===== src/rtl/dmem_port_arbiter.sv =====
// Two-master arbiter for the data memory load and store channels.
// Each channel grants one transaction at a time and routes the response back.
module dmem_arb_chan #(
  parameter bit FIXED_PRIO = 1'b0
) (
  input  logic clk,
  input  logic rst,
  input  logic v0,
  input  logic v1,
  input  logic rr0,
  input  logic rr1,
  input  logic mem_ready,
  input  logic mem_resp_valid,
  output logic win,
  output logic rdy0,
  output logic rdy1,
  output logic mem_valid,
  output logic mem_resp_ready,
  output logic rv0,
  output logic rv1
);
  typedef enum logic {IDLE, BUSY} state_t;

  state_t state;
  logic   owner;
  logic   ptr;
  logic   idle;

  assign idle = (state == IDLE);

  // ptr holds the last winner; on a tie the other master goes next
  always_comb begin
    win = v1;
    if (v0 && v1) win = FIXED_PRIO ? 1'b0 : ~ptr;
  end

  assign mem_valid = !rst && idle && (v0 || v1);
  assign rdy0 = mem_valid && !win && mem_ready;
  assign rdy1 = mem_valid && win && mem_ready;

  // stray responses are swallowed while idle or in reset
  assign mem_resp_ready = rst || idle || (owner ? rr1 : rr0);
  assign rv0 = !rst && !idle && !owner && mem_resp_valid;
  assign rv1 = !rst && !idle && owner && mem_resp_valid;

  always_ff @(posedge clk) begin
    if (rst) begin
      state <= IDLE;
      owner <= 1'b0;
      ptr   <= 1'b1;
    end else begin
      case (state)
        IDLE: if (mem_valid && mem_ready) begin
          owner <= win;
          ptr   <= win;
          state <= BUSY;
        end
        BUSY: if (mem_resp_valid && mem_resp_ready) state <= IDLE;
        default: state <= IDLE;
      endcase
    end
  end
endmodule

module dmem_port_arbiter #(
  parameter int LDTAG_W    = 4,
  parameter bit FIXED_PRIO = 1'b0
) (
  input  logic               clk,
  input  logic               rst,
  input  logic               m0_ld_valid,
  output logic               m0_ld_ready,
  input  logic [31:0]        m0_ld_addr,
  input  logic [LDTAG_W-1:0] m0_ld_tag,
  output logic               m0_ld_resp_valid,
  input  logic               m0_ld_resp_ready,
  output logic [63:0]        m0_ld_resp_data,
  output logic [LDTAG_W-1:0] m0_ld_resp_tag,
  output logic               m0_ld_resp_err,
  input  logic               m0_st_valid,
  output logic               m0_st_ready,
  input  logic [31:0]        m0_st_addr,
  input  logic [63:0]        m0_st_wdata,
  input  logic [7:0]         m0_st_wstrb,
  output logic               m0_st_resp_valid,
  input  logic               m0_st_resp_ready,
  input  logic               m1_ld_valid,
  output logic               m1_ld_ready,
  input  logic [31:0]        m1_ld_addr,
  input  logic [LDTAG_W-1:0] m1_ld_tag,
  output logic               m1_ld_resp_valid,
  input  logic               m1_ld_resp_ready,
  output logic [63:0]        m1_ld_resp_data,
  output logic [LDTAG_W-1:0] m1_ld_resp_tag,
  output logic               m1_ld_resp_err,
  input  logic               m1_st_valid,
  output logic               m1_st_ready,
  input  logic [31:0]        m1_st_addr,
  input  logic [63:0]        m1_st_wdata,
  input  logic [7:0]         m1_st_wstrb,
  output logic               m1_st_resp_valid,
  input  logic               m1_st_resp_ready,
  output logic               mem_ld_valid,
  input  logic               mem_ld_ready,
  output logic [31:0]        mem_ld_addr,
  output logic [LDTAG_W-1:0] mem_ld_tag,
  input  logic               mem_ld_resp_valid,
  output logic               mem_ld_resp_ready,
  input  logic [63:0]        mem_ld_resp_data,
  input  logic [LDTAG_W-1:0] mem_ld_resp_tag,
  input  logic               mem_ld_resp_err,
  output logic               mem_st_valid,
  input  logic               mem_st_ready,
  output logic [31:0]        mem_st_addr,
  output logic [63:0]        mem_st_wdata,
  output logic [7:0]         mem_st_wstrb,
  input  logic               mem_st_resp_valid,
  output logic               mem_st_resp_ready
);
  logic ld_win;
  logic st_win;

  dmem_arb_chan #(.FIXED_PRIO(FIXED_PRIO)) u_ld (
    .clk(clk), .rst(rst),
    .v0(m0_ld_valid), .v1(m1_ld_valid),
    .rr0(m0_ld_resp_ready), .rr1(m1_ld_resp_ready),
    .mem_ready(mem_ld_ready),
    .mem_resp_valid(mem_ld_resp_valid),
    .win(ld_win),
    .rdy0(m0_ld_ready), .rdy1(m1_ld_ready),
    .mem_valid(mem_ld_valid),
    .mem_resp_ready(mem_ld_resp_ready),
    .rv0(m0_ld_resp_valid), .rv1(m1_ld_resp_valid)
  );

  dmem_arb_chan #(.FIXED_PRIO(FIXED_PRIO)) u_st (
    .clk(clk), .rst(rst),
    .v0(m0_st_valid), .v1(m1_st_valid),
    .rr0(m0_st_resp_ready), .rr1(m1_st_resp_ready),
    .mem_ready(mem_st_ready),
    .mem_resp_valid(mem_st_resp_valid),
    .win(st_win),
    .rdy0(m0_st_ready), .rdy1(m1_st_ready),
    .mem_valid(mem_st_valid),
    .mem_resp_ready(mem_st_resp_ready),
    .rv0(m0_st_resp_valid), .rv1(m1_st_resp_valid)
  );

  assign mem_ld_addr  = ld_win ? m1_ld_addr : m0_ld_addr;
  assign mem_ld_tag   = ld_win ? m1_ld_tag : m0_ld_tag;
  assign mem_st_addr  = st_win ? m1_st_addr : m0_st_addr;
  assign mem_st_wdata = st_win ? m1_st_wdata : m0_st_wdata;
  assign mem_st_wstrb = st_win ? m1_st_wstrb : m0_st_wstrb;

  // response payload only reaches the master that sees resp_valid
  assign m0_ld_resp_data = m0_ld_resp_valid ? mem_ld_resp_data : '0;
  assign m0_ld_resp_tag  = m0_ld_resp_valid ? mem_ld_resp_tag : '0;
  assign m0_ld_resp_err  = m0_ld_resp_valid && mem_ld_resp_err;
  assign m1_ld_resp_data = m1_ld_resp_valid ? mem_ld_resp_data : '0;
  assign m1_ld_resp_tag  = m1_ld_resp_valid ? mem_ld_resp_tag : '0;
  assign m1_ld_resp_err  = m1_ld_resp_valid && mem_ld_resp_err;
endmodule


===== config.mk =====
export PLATFORM = asap7
export DESIGN_NAME = dmem_port_arbiter
export DESIGN_NICKNAME = d
export VERILOG_FILES = /design/src/rtl/dmem_port_arbiter.sv
export SDC_FILE = /design/constraint.sdc
export NUM_CORES = 1
export LEC_CHECK = 0
export CAP_MARGIN = 15
export CORE_AREA = 1 1 21.1 21.3
export CORNER = BC
export CTS_BUF_LIST = BUFx16f_ASAP7_75t_R
export CTS_CLUSTER_DIAMETER = 25
export CTS_CLUSTER_SIZE = 40
export DETAILED_ROUTE_END_ITERATION = 6
export DIE_AREA = 0 0 22.1 22.3
export DONT_BUFFER_PORTS = 1
export GPL_TIMING_DRIVEN = 0
export PLACE_DENSITY = 0.3
export RECOVER_POWER = 100
export SYNTH_ARGS = -nofsm -noshare
export SYNTH_HDL_FRONTEND = slang
export SYNTH_SLANG_ARGS = --single-unit
export TNS_END_PERCENT = 30

===== constraint.sdc =====
# times in ps, capacitances in fF
create_clock -name clk -period 170 [get_ports clk]
set_clock_uncertainty 15 [all_clocks]
set_input_delay 0 -clock clk [delete_from_list [all_inputs] [get_ports clk]]
set_output_delay 0 -clock clk [all_outputs]
set_load 10 [all_outputs]

==> results.json, run 1 <==
{
  "outcome": "finished, violations left",
  "violations": "negative setup slack",
  "crit_arrival_ps": 187,
  "holdPathEnd": "m1_ld_resp_data[13]",
  "grt_pass1_vias": 5554,
  "seq_area_frac_synth": 0.0384,
  "switchingPower_uw": 689,
  "num-fill-cells": 1577,
  "worstSkewPairLatency_ps": 29,
  "fin_area_um2": 69.2,
  "area_growth_pct": 52.1,
  "via_per_inst": 7.51,
  "worstMarginPinSlew_ps": 76.7,
  "min_from": "mem_ld_resp_data[13]",
  "crit_path_top_delay_cell": "DFFHQNx1",
  "timing.final.crit_share": 1.19,
  "critPathKind": "reg2out",
  "fp.dieW_um": 22.1,
  "pre_cts_slack_ps": -32.1,
  "die_h_um": 22.3,
  "dp_hpwl_um": 2420,
  "syn_area_per_cell_um2": 0.0894,
  "syn_area_um2": 45.5,
  "fin_crit_ps": 202,
  "p_comb_frac": 0.785,
  "wirelength_um": 2810,
  "vdd_drop_max_v": 0.00407,
  "ant_nets": 0,
  "drc": 0,
  "required_ps": 155,
  "synth.top_cell.area_share": 0.538,
  "crit-reg2reg-launch": "u_st.state",
  "hold_violations": 0,
  "clockBufferDepth": 2,
  "grt_max_degree": 11,
  "start_kind": "flip-flop",
  "fin_nets": 923,
  "cts_sinks": 6,
  "rows": 74,
  "grt-ovfl-total": 0,
  "syn_inst": 509,
  "swShare": 0.571,
  "synth_cell_type_count": 18,
  "worst-path-max-fanout": 10,
  "path_cells": "OA21x2, BUFx6f, BUFx12f, AND2x2, AO21x2",
  "synthTopCellsByArea": "AND2x2, AO21x1, BUFx2",
  "antennaDiodeCount": 0,
  "grt_pass1_wl_um": 3640,
  "cp-end-kind": "primary output",
  "cts_tree": "done",
  "drv_slew": 0,
  "vias": 5300,
  "drt-pass1-iter-count": 3,
  "cts_max_level": 1,
  "core_um2": 400,
  "dieArea_um2": 493,
  "hold_depth": 1,
  "post-route-worst-setup-slack_ps": -32.2,
  "start_util": 0.114,
  "io-pin-count": 653,
  "rsz0062_at_grt": "yes",
  "ys_seq_elements": 6,
  "track_usage": 0.0612,
  "p_int_uw": 518,
  "portBuffers": 0,
  "detail_route.wl_per_cell_um": 3.98,
  "path_clk_slew_ps": 5,
  "post_route_cells_drive_above_1_share": 0.953,
  "synth_nets": 872,
  "hold_class": "in2out",
  "p_per_area_nw_per_um2": 17400,
  "placed_area_um2": 50.3,
  "worstRegToRegCells": 4,
  "relSlewSlack": 0.760,
  "power_mw": 1.21,
  "drt_iter0_markers": 41,
  "reg2reg_to": "u_st.ptr",
  "gp_congestion": 0.628,
  "ys_warn_count": 1,
  "cts_made_buffers": 3,
  "finalSetupViolCount": 287,
  "max_stage_delay_ps": 43,
  "p_leak_nw": 59.9,
  "max_cap_viol_count": 0,
  "synth_top_area_cell": "AND2x2",
  "seq_power_share": 0.052,
  "root_buffer": "BUFx16f",
  "reg2reg_slack_ps": -18,
  "max_freq_mhz": 4950,
  "pwr-share-clk": 0.163
}
[cells in the mapped netlist]
cell and instances:
AND2x2 280, AO21x1 142, BUFx2 42, AND3x1 6, DFFHQNx1 6, AOI21x1 4
INVx1 4, OA21x2 4, OR3x1 4, BUFx6f 3, AND3x2 2, AO22x1 2
NAND2x1 2, NOR2x1 2, OA211x2 2, OAI21x1 2, BUFx3 1, INVx2 1
[metal layers]
metal	vias up	track usage	wire length (µm)
M1	1750	-	-
M2	2337	0.0936	742
M3	837	0.104	1080
M4	372	0.0630	607
M5	4	0.0472	384
M6	0	0	1
M7	-	0	0
[cell families after synthesis]
kind of cell           synth area share
buffers and inverters            0.0839
flip-flops                       0.0384
AO/OA/AOI/OAI                     0.308
AND/OR/NAND/NOR                   0.570
[worst max-delay path by stage]
stage                     startpoint                to  slack [ps]  cells past startpoint
after global placement      u_st.ptr  mem_st_wdata[54]         -32                      5
after CTS                   u_st.ptr  mem_st_wdata[46]         -34                      5
after floorplan             u_st.ptr  mem_st_wdata[46]          -7                      5
after global routing        u_st.ptr  mem_st_wdata[34]         -39                      5
after detailed placement    u_st.ptr  mem_st_wdata[54]         -32                      5
final                       u_st.ptr  mem_st_wdata[54]         -32                      5
[flip-flops by register name (all words and copies together), names as in the netlist]
register	flops
u_ld.ptr	1
u_ld.state	1
u_st.ptr	1
u_st.state	1
u_st.owner	1
u_ld.owner	1
[placed cells by master, fill, tap and decap left out]
cell type	netlist	final
AND2x2	280	142
AND2x4	0	138
AND3x1	6	2
AND3x2	2	1
AND3x4	0	6
AO21x1	142	2
AO21x2	0	140
AO22x1	2	2
AOI21x1	4	4
BUFx12f	0	9
BUFx16f	0	3
BUFx2	42	24
BUFx3	1	23
BUFx4f	0	3
BUFx6f	3	31
DFFHQNx1	6	5
DFFHQNx2	0	1
INVx1	4	3
INVx2	1	2
NAND2x1	2	2
NOR2x1	2	2
OA211x2	2	2
OA21x2	4	5
OAI21x1	2	2
OR3x1	4	2
OR3x2	0	2
[metrics by stage]
step | hold slack, ps | setup TNS [ps] | cells | utilization
6_report | 2.40 | -5761 | 706 | 0.173
5_1_grt | 2.48 | -7558 | 706 | 0.173
4_1_cts | 1.98 | -6651 | 696 | 0.160
3_5_place_dp | -9.69 | -2786 | 657 | 0.126
3_3_place_gp | -9.23 | -2590 | 657 | 0.126
2_1_floorplan | -10.6 | -259 | 509 | -
[power groups by stage]
stage	logic (mW)	clock network [mW]	registers, mW
floorplan	0.763	0	0.0635
global placement	0.813	0	0.0647
detailed placement	0.810	0	0.0647
CTS	0.933	0.200	0.0631
global route	0.966	0.202	0.0635
finish	0.947	0.196	0.0631
[final cells by class]
cell class	count	area, µm²	area share
buffer	45	6.58	0.0950
timing repair buffer	45	4.42	0.0638
multi-input combinational	454	50.9	0.736
sequential	6	1.76	0.0255
inverter	5	0.248	0.00358
tap	148	4.32	0.0623
clock buffer	3	0.962	0.0139
[critical path: cells and delay by family, from the launching register on]
family	cells	cell delay, ps
flip-flops	1	43
AND/OR/NAND/NOR	1	14
buffers and inverters	2	36
AO/OA/AOI/OAI	2	54
[what timing repair did]
item / CTS / global route
resized for setup: 296 / 89
gates cloned: 6 / 7
pin swaps: 106 / 75
setup buffers: 15 / 3
hold endpoints to repair: 6 / 0
hold buffers: 16 / 0
setup endpoints to repair: 290 / 288
(Power assumes the default switching activity.)
==> inputs of run 2 (changes only) <==
--- a/config.mk
+++ b/config.mk
@@ -5,17 +5,18 @@
 export SDC_FILE = /design/constraint.sdc
 export NUM_CORES = 1
 export LEC_CHECK = 0
+export ABC_AREA = 1
 export CAP_MARGIN = 15
-export CORE_AREA = 1 1 21.1 21.3
+export CORE_AREA = 1 1 21.3 21.5
 export CORNER = BC
 export CTS_BUF_LIST = BUFx16f_ASAP7_75t_R
 export CTS_CLUSTER_DIAMETER = 25
 export CTS_CLUSTER_SIZE = 40
 export DETAILED_ROUTE_END_ITERATION = 6
-export DIE_AREA = 0 0 22.1 22.3
+export DIE_AREA = 0 0 22.3 22.5
 export DONT_BUFFER_PORTS = 1
 export GPL_TIMING_DRIVEN = 0
-export PLACE_DENSITY = 0.3
+export PLACE_DENSITY = 0.31
 export RECOVER_POWER = 100
 export SYNTH_ARGS = -nofsm -noshare
 export SYNTH_HDL_FRONTEND = slang
==> constraint.sdc (replaced) <==
# times in ps, capacitances in fF
create_clock -name clk -period 170 [get_ports clk]
set_clock_uncertainty 15 [all_clocks]
set_input_delay 0 -clock clk [delete_from_list [all_inputs] [get_ports clk]]
set_output_delay 0 -clock clk [all_outputs]
set_load 5 [all_outputs]
==> run 2 against run 1 <==
The run still ends with negative setup slack unresolved. Die area increased by 1.8%. Wire length increased by 8.8%. Non-clock buffer count increased by 7. Power decreased by 12%. Clock-buffer cell count unchanged. Sequential share of layout area decreased by 0.42 points. Area after synthesis increased by 53%.
==> results.json, run 2 <==
{
  "seq_power_share": 0.059,
  "area_growth_pct": 18.8,
  "violations": "negative setup slack",
  "synth.top_cell.area_share": 0.289,
  "worst-path-max-fanout": 10,
  "syn_area_um2": 69.7,
  "cts_max_level": 1,
  "io-pin-count": 653,
  "final_common_cell": "INVx1",
  "reg2reg_slack_ps": 6,
  "power_mw": 1.07,
  "start_util": 0.170,
  "syn_area_per_cell_um2": 0.0932,
  "synth_nets": 1111,
  "drt_iter0_markers": 52,
  "wirelength_um": 3060,
  "multi_input_area_um2": 51.1,
  "grt-ovfl-total": 0,
  "start_kind": "flip-flop",
  "cts_tree": "done",
  "via_per_inst": 6.44,
  "p_comb_frac": 0.756,
  "finish.utilization": 0.202,
  "vias": 6110,
  "synth_ff_type": "DFFHQNx1",
  "path_delay_family": "compound AO/OA/AOI/OAI gates",
  "placed_area_um2": 74.1,
  "worstSkewPairLatency_ps": 28,
  "outcome": "finished, violations left",
  "vdd_drop_max_v": 0.00300,
  "fin_crit_ps": 191,
  "p_leak_nw": 53.6,
  "dp_hpwl_um": 2750,
  "path_clk_slew_ps": 6,
  "synth_cell_type_count": 21,
  "p_per_area_nw_per_um2": 12900,
  "post_route_cells_drive_above_1_share": 0.483,
  "antennaDiodeCount": 0,
  "drt-pass1-iter-count": 3,
  "pwr-share-clk": 0.184,
  "ant_nets": 0,
  "synthTopCellsByCount": "INVx1, NOR2x1, NOR2x2, AO21x1, AO21x2",
  "synthArstFlopShare": 0,
  "dieArea_um2": 502,
  "crit_buf_inv": 2,
  "switchingPower_uw": 565,
  "pre_cts_slack_ps": 2.08,
  "synth_top_area_cell": "NOR2x2",
  "clockBufferDepth": 2,
  "grt_pass1_vias": 6565,
  "drv_slew": 0,
  "hold_class": "in2reg",
  "gp_congestion": 0.609,
  "worstMarginPinSlew_ps": 53.7,
  "critPathKind": "reg2out",
  "yosysMostFrequentCell": "INVx1",
  "max_cap_viol_count": 0,
  "p_int_uw": 501,
  "cts_made_buffers": 3,
  "fp.dieW_um": 22.3,
  "synthTopCellsByArea": "NOR2x2, NOR2x1, INVx1",
  "seq_area_frac_synth": 0.0251,
  "grt_pass1_wl_um": 4220,
  "grt_max_degree": 12,
  "root_buffer": "BUFx16f",
  "max_stage_delay_ps": 38,
  "rows": 75,
  "cp-end-kind": "primary output",
  "fin_nets": 1164,
  "required_ps": 155,
  "detail_route.wl_per_cell_um": 3.22,
  "rsz0062_at_grt": "yes",
  "crit_arrival_ps": 176,
  "num-fill-cells": 1889,
  "max_freq_mhz": 5250,
  "path_cells": "OA21x2, BUFx12f, BUFx6f, NOR2x1, AO21x2",
  "syn_inst": 748,
  "ys_seq_elements": 6,
  "relSlewSlack": 0.832,
  "mostFrequentLayoutCells": "INVx1, NOR2x1, NOR2x2, AO21x2, BUFx12f",
  "die_h_um": 22.5,
  "ys_warn_count": 1,
  "cts_sinks": 6,
  "post-route-worst-setup-slack_ps": -20.6,
  "crit_path_top_delay_cell": "DFFHQNx1",
  "finalSetupViolCount": 269,
  "track_usage": 0.0688,
  "fin_area_um2": 82.9,
  "timing.final.crit_share": 1.12,
  "hold_violations": 0,
  "drc": 0,
  "core_um2": 410,
  "swShare": 0.530,
  "portBuffers": 0,
  "regArea_um2": 1.76
}
## run 2: final timing paths
check                     endpoint        start  depth (start not counted)
setup reg to reg        u_st.owner     u_st.ptr                          5
setup / recovery  mem_st_wdata[45]     u_st.ptr                          5
hold / removal          u_ld.owner  m0_ld_valid                          5
hold reg to reg           u_st.ptr     u_st.ptr                          2
## run 2: power by group through the flow
stage,logic [mW],registers [mW],clock network (mW)
2_1_floorplan,0.678,0.0642,0
3_3_place_gp,0.739,0.0650,0
3_5_place_dp,0.737,0.0649,0
4_1_cts,0.809,0.0635,0.198
5_1_grt,0.839,0.0636,0.201
6_report,0.806,0.0633,0.197
## run 2: area by class of cell
cell class / count / area share
clock buffer: 3 / 0.0116
tap: 150 / 0.0528
timing repair buffer: 49 / 0.0690
multi-input combinational: 461 / 0.616
sequential: 6 / 0.0213
buffer: 48 / 0.106
inverter: 232 / 0.124
## run 2: repair_timing
item / CTS / global route
pin swaps: 4 / 6
setup buffers: 9 / 0
hold buffers: 27 / 0
endpoints found under the hold margin: 6 / 0
gates resized for setup: 124 / 17
setup endpoints to repair: 278 / 284
cloned: 11 / 2
## run 2: per-layer routing
metal / vias up / global-route usage / wire (µm)
M4: 408 / 0.0650 / 549
M5: 0 / 0.0482 / 435
M6: 0 / 0 / 0
M2: 2713 / 0.118 / 928
M7: - / 0 / 0
M1: 2229 / - / -
M3: 760 / 0.114 / 1150
## run 2: stage by stage
stage | hold slack (ps) | cells | setup TNS, ps
3_3_place_gp | -13.2 | 898 | 0
5_1_grt | 4.97 | 949 | -5398
2_1_floorplan | -14.8 | 748 | 0
3_5_place_dp | -12.9 | 898 | 0
4_1_cts | 0.377 | 947 | -3944
6_report | 1.05 | 949 | -3453
## run 2: kinds of logic after synthesis
logic type      count (synthesis)  synth area share
simple gates                  306             0.502
buf+inv                       281             0.261
compound gates                155             0.212
flops                           6            0.0251
## run 2: worst min-delay path, stage by stage
cell and delay (ps):
NOR2x1 6, BUFx2 14, NOR3x1 15, NAND2x2 11, AOI21x1 7
==> inputs of run 3 (changes only) <==
--- a/config.mk
+++ b/config.mk
@@ -7,18 +7,21 @@
 export LEC_CHECK = 0
 export ABC_AREA = 1
 export CAP_MARGIN = 15
-export CORE_AREA = 1 1 21.3 21.5
+export CORE_AREA = 1 1 21.2 21.4
 export CORNER = BC
 export CTS_BUF_LIST = BUFx16f_ASAP7_75t_R
 export CTS_CLUSTER_DIAMETER = 25
 export CTS_CLUSTER_SIZE = 40
 export DETAILED_ROUTE_END_ITERATION = 6
-export DIE_AREA = 0 0 22.3 22.5
+export DIE_AREA = 0 0 22.2 22.4
 export DONT_BUFFER_PORTS = 1
 export GPL_TIMING_DRIVEN = 0
 export PLACE_DENSITY = 0.31
 export RECOVER_POWER = 100
+export SKIP_CTS_REPAIR_TIMING = 1
 export SYNTH_ARGS = -nofsm -noshare
 export SYNTH_HDL_FRONTEND = slang
+export SYNTH_HIERARCHICAL = 1
+export SYNTH_MINIMUM_KEEP_SIZE = 0
 export SYNTH_SLANG_ARGS = --single-unit
 export TNS_END_PERCENT = 30
==> run 3 against run 2 <==
The flow finishes with violations (negative hold slack, negative setup slack). Global-route usage shrank 0.53 points. Largest power group unchanged. Highest routed layer is now M7. Worst setup slack lost 18 ps. Sequential power grew 4.3%. Cell count shrank 7.8%.
==> results.json, run 3 <==
{
  "min_from": "m0_ld_resp_ready",
  "synth_compound_area_frac": 0.0266,
  "reg2reg_slack_ps": -2,
  "max_freq_mhz": 4800,
  "area_growth_pct": 26.3,
  "hold_class": "in2reg",
  "worstSkewPairLatency_ps": 27,
  "path_clk_slew_ps": 6,
  "synth_top_area_cell": "NAND2x1",
  "cts_tree": "done",
  "vias": 5838,
  "crit_cells": 5,
  "timing.final.crit_share": 1.23,
  "endpoint": "m0_ld_resp_data[57]",
  "ys_warn_count": 34,
  "synth_comb_area_leader": "simple AND/OR/NAND/NOR gates",
  "crit_buf_inv": 2,
  "dpl.cell_count": 826,
  "crit-reg2reg-launch": "u_ld/state",
  "cts_made_buffers": 3,
  "cts_sinks": 6,
  "critPathKind": "reg2out",
  "path_cells": "NOR2x2, AND3x4, BUFx6f, BUFx3, AND2x2",
  "core_um2": 408,
  "setup_tns_ps": -6338,
  "post_route_cells_drive_above_1_share": 0.673,
  "final_common_cell": "NAND2x2",
  "grt_pass1_vias": 5998,
  "wirelength_um": 2920,
  "fp.dieW_um": 22.2,
  "grt_pass1_wl_um": 3860,
  "rsz0062_at_grt": "yes",
  "vdd_drop_max_v": 0.00363,
  "track_usage": 0.0636,
  "reg2reg_to": "u_ld/ptr",
  "synth_ff_type": "DFFHQNx1",
  "synth_cell_type_count": 22,
  "drt-pass1-iter-count": 4,
  "hold_violations": 2,
  "detail_route.wl_per_cell_um": 3.34,
  "max_stage_delay_ps": 50,
  "clockBufferDepth": 2,
  "worstMarginPinSlew_ps": 52.7,
  "portBuffers": 0,
  "synthXorXnorAreaFrac": 0,
  "required_ps": 155,
  "yosys.area_share.simple": 0.850,
  "io-pin-count": 653,
  "grt_max_degree": 11,
  "crit_start": "u_ld/state",
  "pre_cts_slack_ps": -29.2,
  "synthAdderAreaFrac": 0,
  "worst-path-max-fanout": 10,
  "fin_crit_ps": 208,
  "ant_nets": 0,
  "p_leak_nw": 74.3,
  "dieArea_um2": 497,
  "syn_inst": 676,
  "mostFrequentLayoutCells": "NAND2x2, NAND2x1, AND2x2, BUFx2, BUFx3",
  "yosysMostFrequentCell": "NAND2x1",
  "violations": "negative hold slack, negative setup slack",
  "cp-end-kind": "primary output",
  "synth_nets": 1039,
  "drc": 0,
  "ys_seq_elements": 6,
  "power_mw": 1.12,
  "gp_congestion": 0.628,
  "relSlewSlack": 0.835,
  "max_cap_viol_count": 0,
  "start_kind": "flip-flop",
  "die_h_um": 22.4,
  "start_util": 0.169,
  "finalSetupViolCount": 279,
  "synthTopCellsByArea": "NAND2x1, NAND2x2, AND2x2",
  "crit_path_top_delay_cell": "DFFHQNx1",
  "synthArstFlopShare": 0,
  "crit_arrival_ps": 193,
  "grt-ovfl-total": 0,
  "drt_iter0_markers": 96,
  "outcome": "finished, violations left",
  "num-fill-cells": 1784,
  "finish.utilization": 0.214,
  "drv_slew": 0,
  "post-route-worst-setup-slack_ps": -38.3,
  "seq_area_frac_synth": 0.0253,
  "syn_area_per_cell_um2": 0.102,
  "via_per_inst": 6.67,
  "synthTopCellsByCount": "NAND2x1, AND2x2, NAND2x2, BUFx2, INVx1",
  "worstRegToRegCells": 5,
  "syn_area_um2": 69.0,
  "synth.top_cell.area_share": 0.388,
  "fin_nets": 1089,
  "p_per_area_nw_per_um2": 12800,
  "fin_cells": 875,
  "path_delay_family": "simple AND/OR/NAND/NOR gates",
  "antennaDiodeCount": 0,
  "cts_max_level": 1,
  "whs_ps": -0.808,
  "root_buffer": "BUFx16f",
  "rows": 75,
  "dp_hpwl_um": 2660
}
-- run 3: cell types whose count changed after synthesis, moves of 4 or more --
cell     delta
BUFx4f      +9
BUFx3       -4
BUFx12f    -11
INVx1     -212
BUFx2      +13
BUFx6f      -8
NAND2x1   +296
AO21x2     -56
NAND2x2   +124
AND2x2    +137
NOR2x1    -145
AO21x1     -82
NOR2x2    -134
-- run 3: power by group --
group / internal [mW] / leakage [nW] / total, mW / switching (mW)
clock: 0.161 / 0.995 / 0.199 / 0.0377
sequential: 0.0604 / 0.910 / 0.0660 / 0.00563
combinational: 0.278 / 72.4 / 0.855 / 0.577
-- run 3: layout make-up --
cell class	instances	area, µm²	share of cell area
plain buffers	45	6.82	0.0783
clock buffers	3	0.962	0.0110
clock inverters	1	0.0437	0.000502
inverters	22	1.25	0.0144
multi-input cells	600	67.7	0.776
flip-flops and latches	6	1.75	0.0201
well taps	150	4.37	0.0502
repair buffers	48	4.29	0.0492
-- run 3: logic make-up after synthesis --
kind of cell | count (synthesis)
AOI/OAI and AO/OA | 16
and+or+nand+nor | 584
DFF | 6
buffers and inverters | 70
-- run 3: through the flow --
stage                     instance area (µm²)  hold WS, ps
final                                    87.2       -0.808
after detailed placement                 73.7        -13.7
after CTS                                74.7        -41.5
after floorplan                          69.3        -14.8
after global routing                     87.2        0.232
after global placement                   73.7        -13.4
-- run 3: routing by layer --
metal	vias up	part of all wire	track usage	wire, µm
M1	2079	-	-	-
M2	2637	0.26	0.0985	757
M4	330	0.20	0.0550	597
M5	3	0.12	0.0460	361
M6	2	0.00034	0.000254	1
M3	787	0.41	0.117	1200
M7	-	0.00068	0.000562	2
-- run 3: worst register-to-register path: stages (launching register included) --
cell	delay, ps
DFFHQNx1	48
NAND2x2	19
NOR2x1	27
AO21x2	30
NAND2x2	9
BUFx2	13
-- run 3: worst min-delay path by stage --
stage	endpoint	slack (ps)	cells after the start
3_5_place_dp	u_st/state	-14	2
3_3_place_gp	u_st/state	-13	2
5_1_grt	m1_ld_resp_data[34]	0.2	1
4_1_cts	u_st/state	-41	2
2_1_floorplan	u_st/state	-15	2
6_report	u_ld/state	-0.8	5
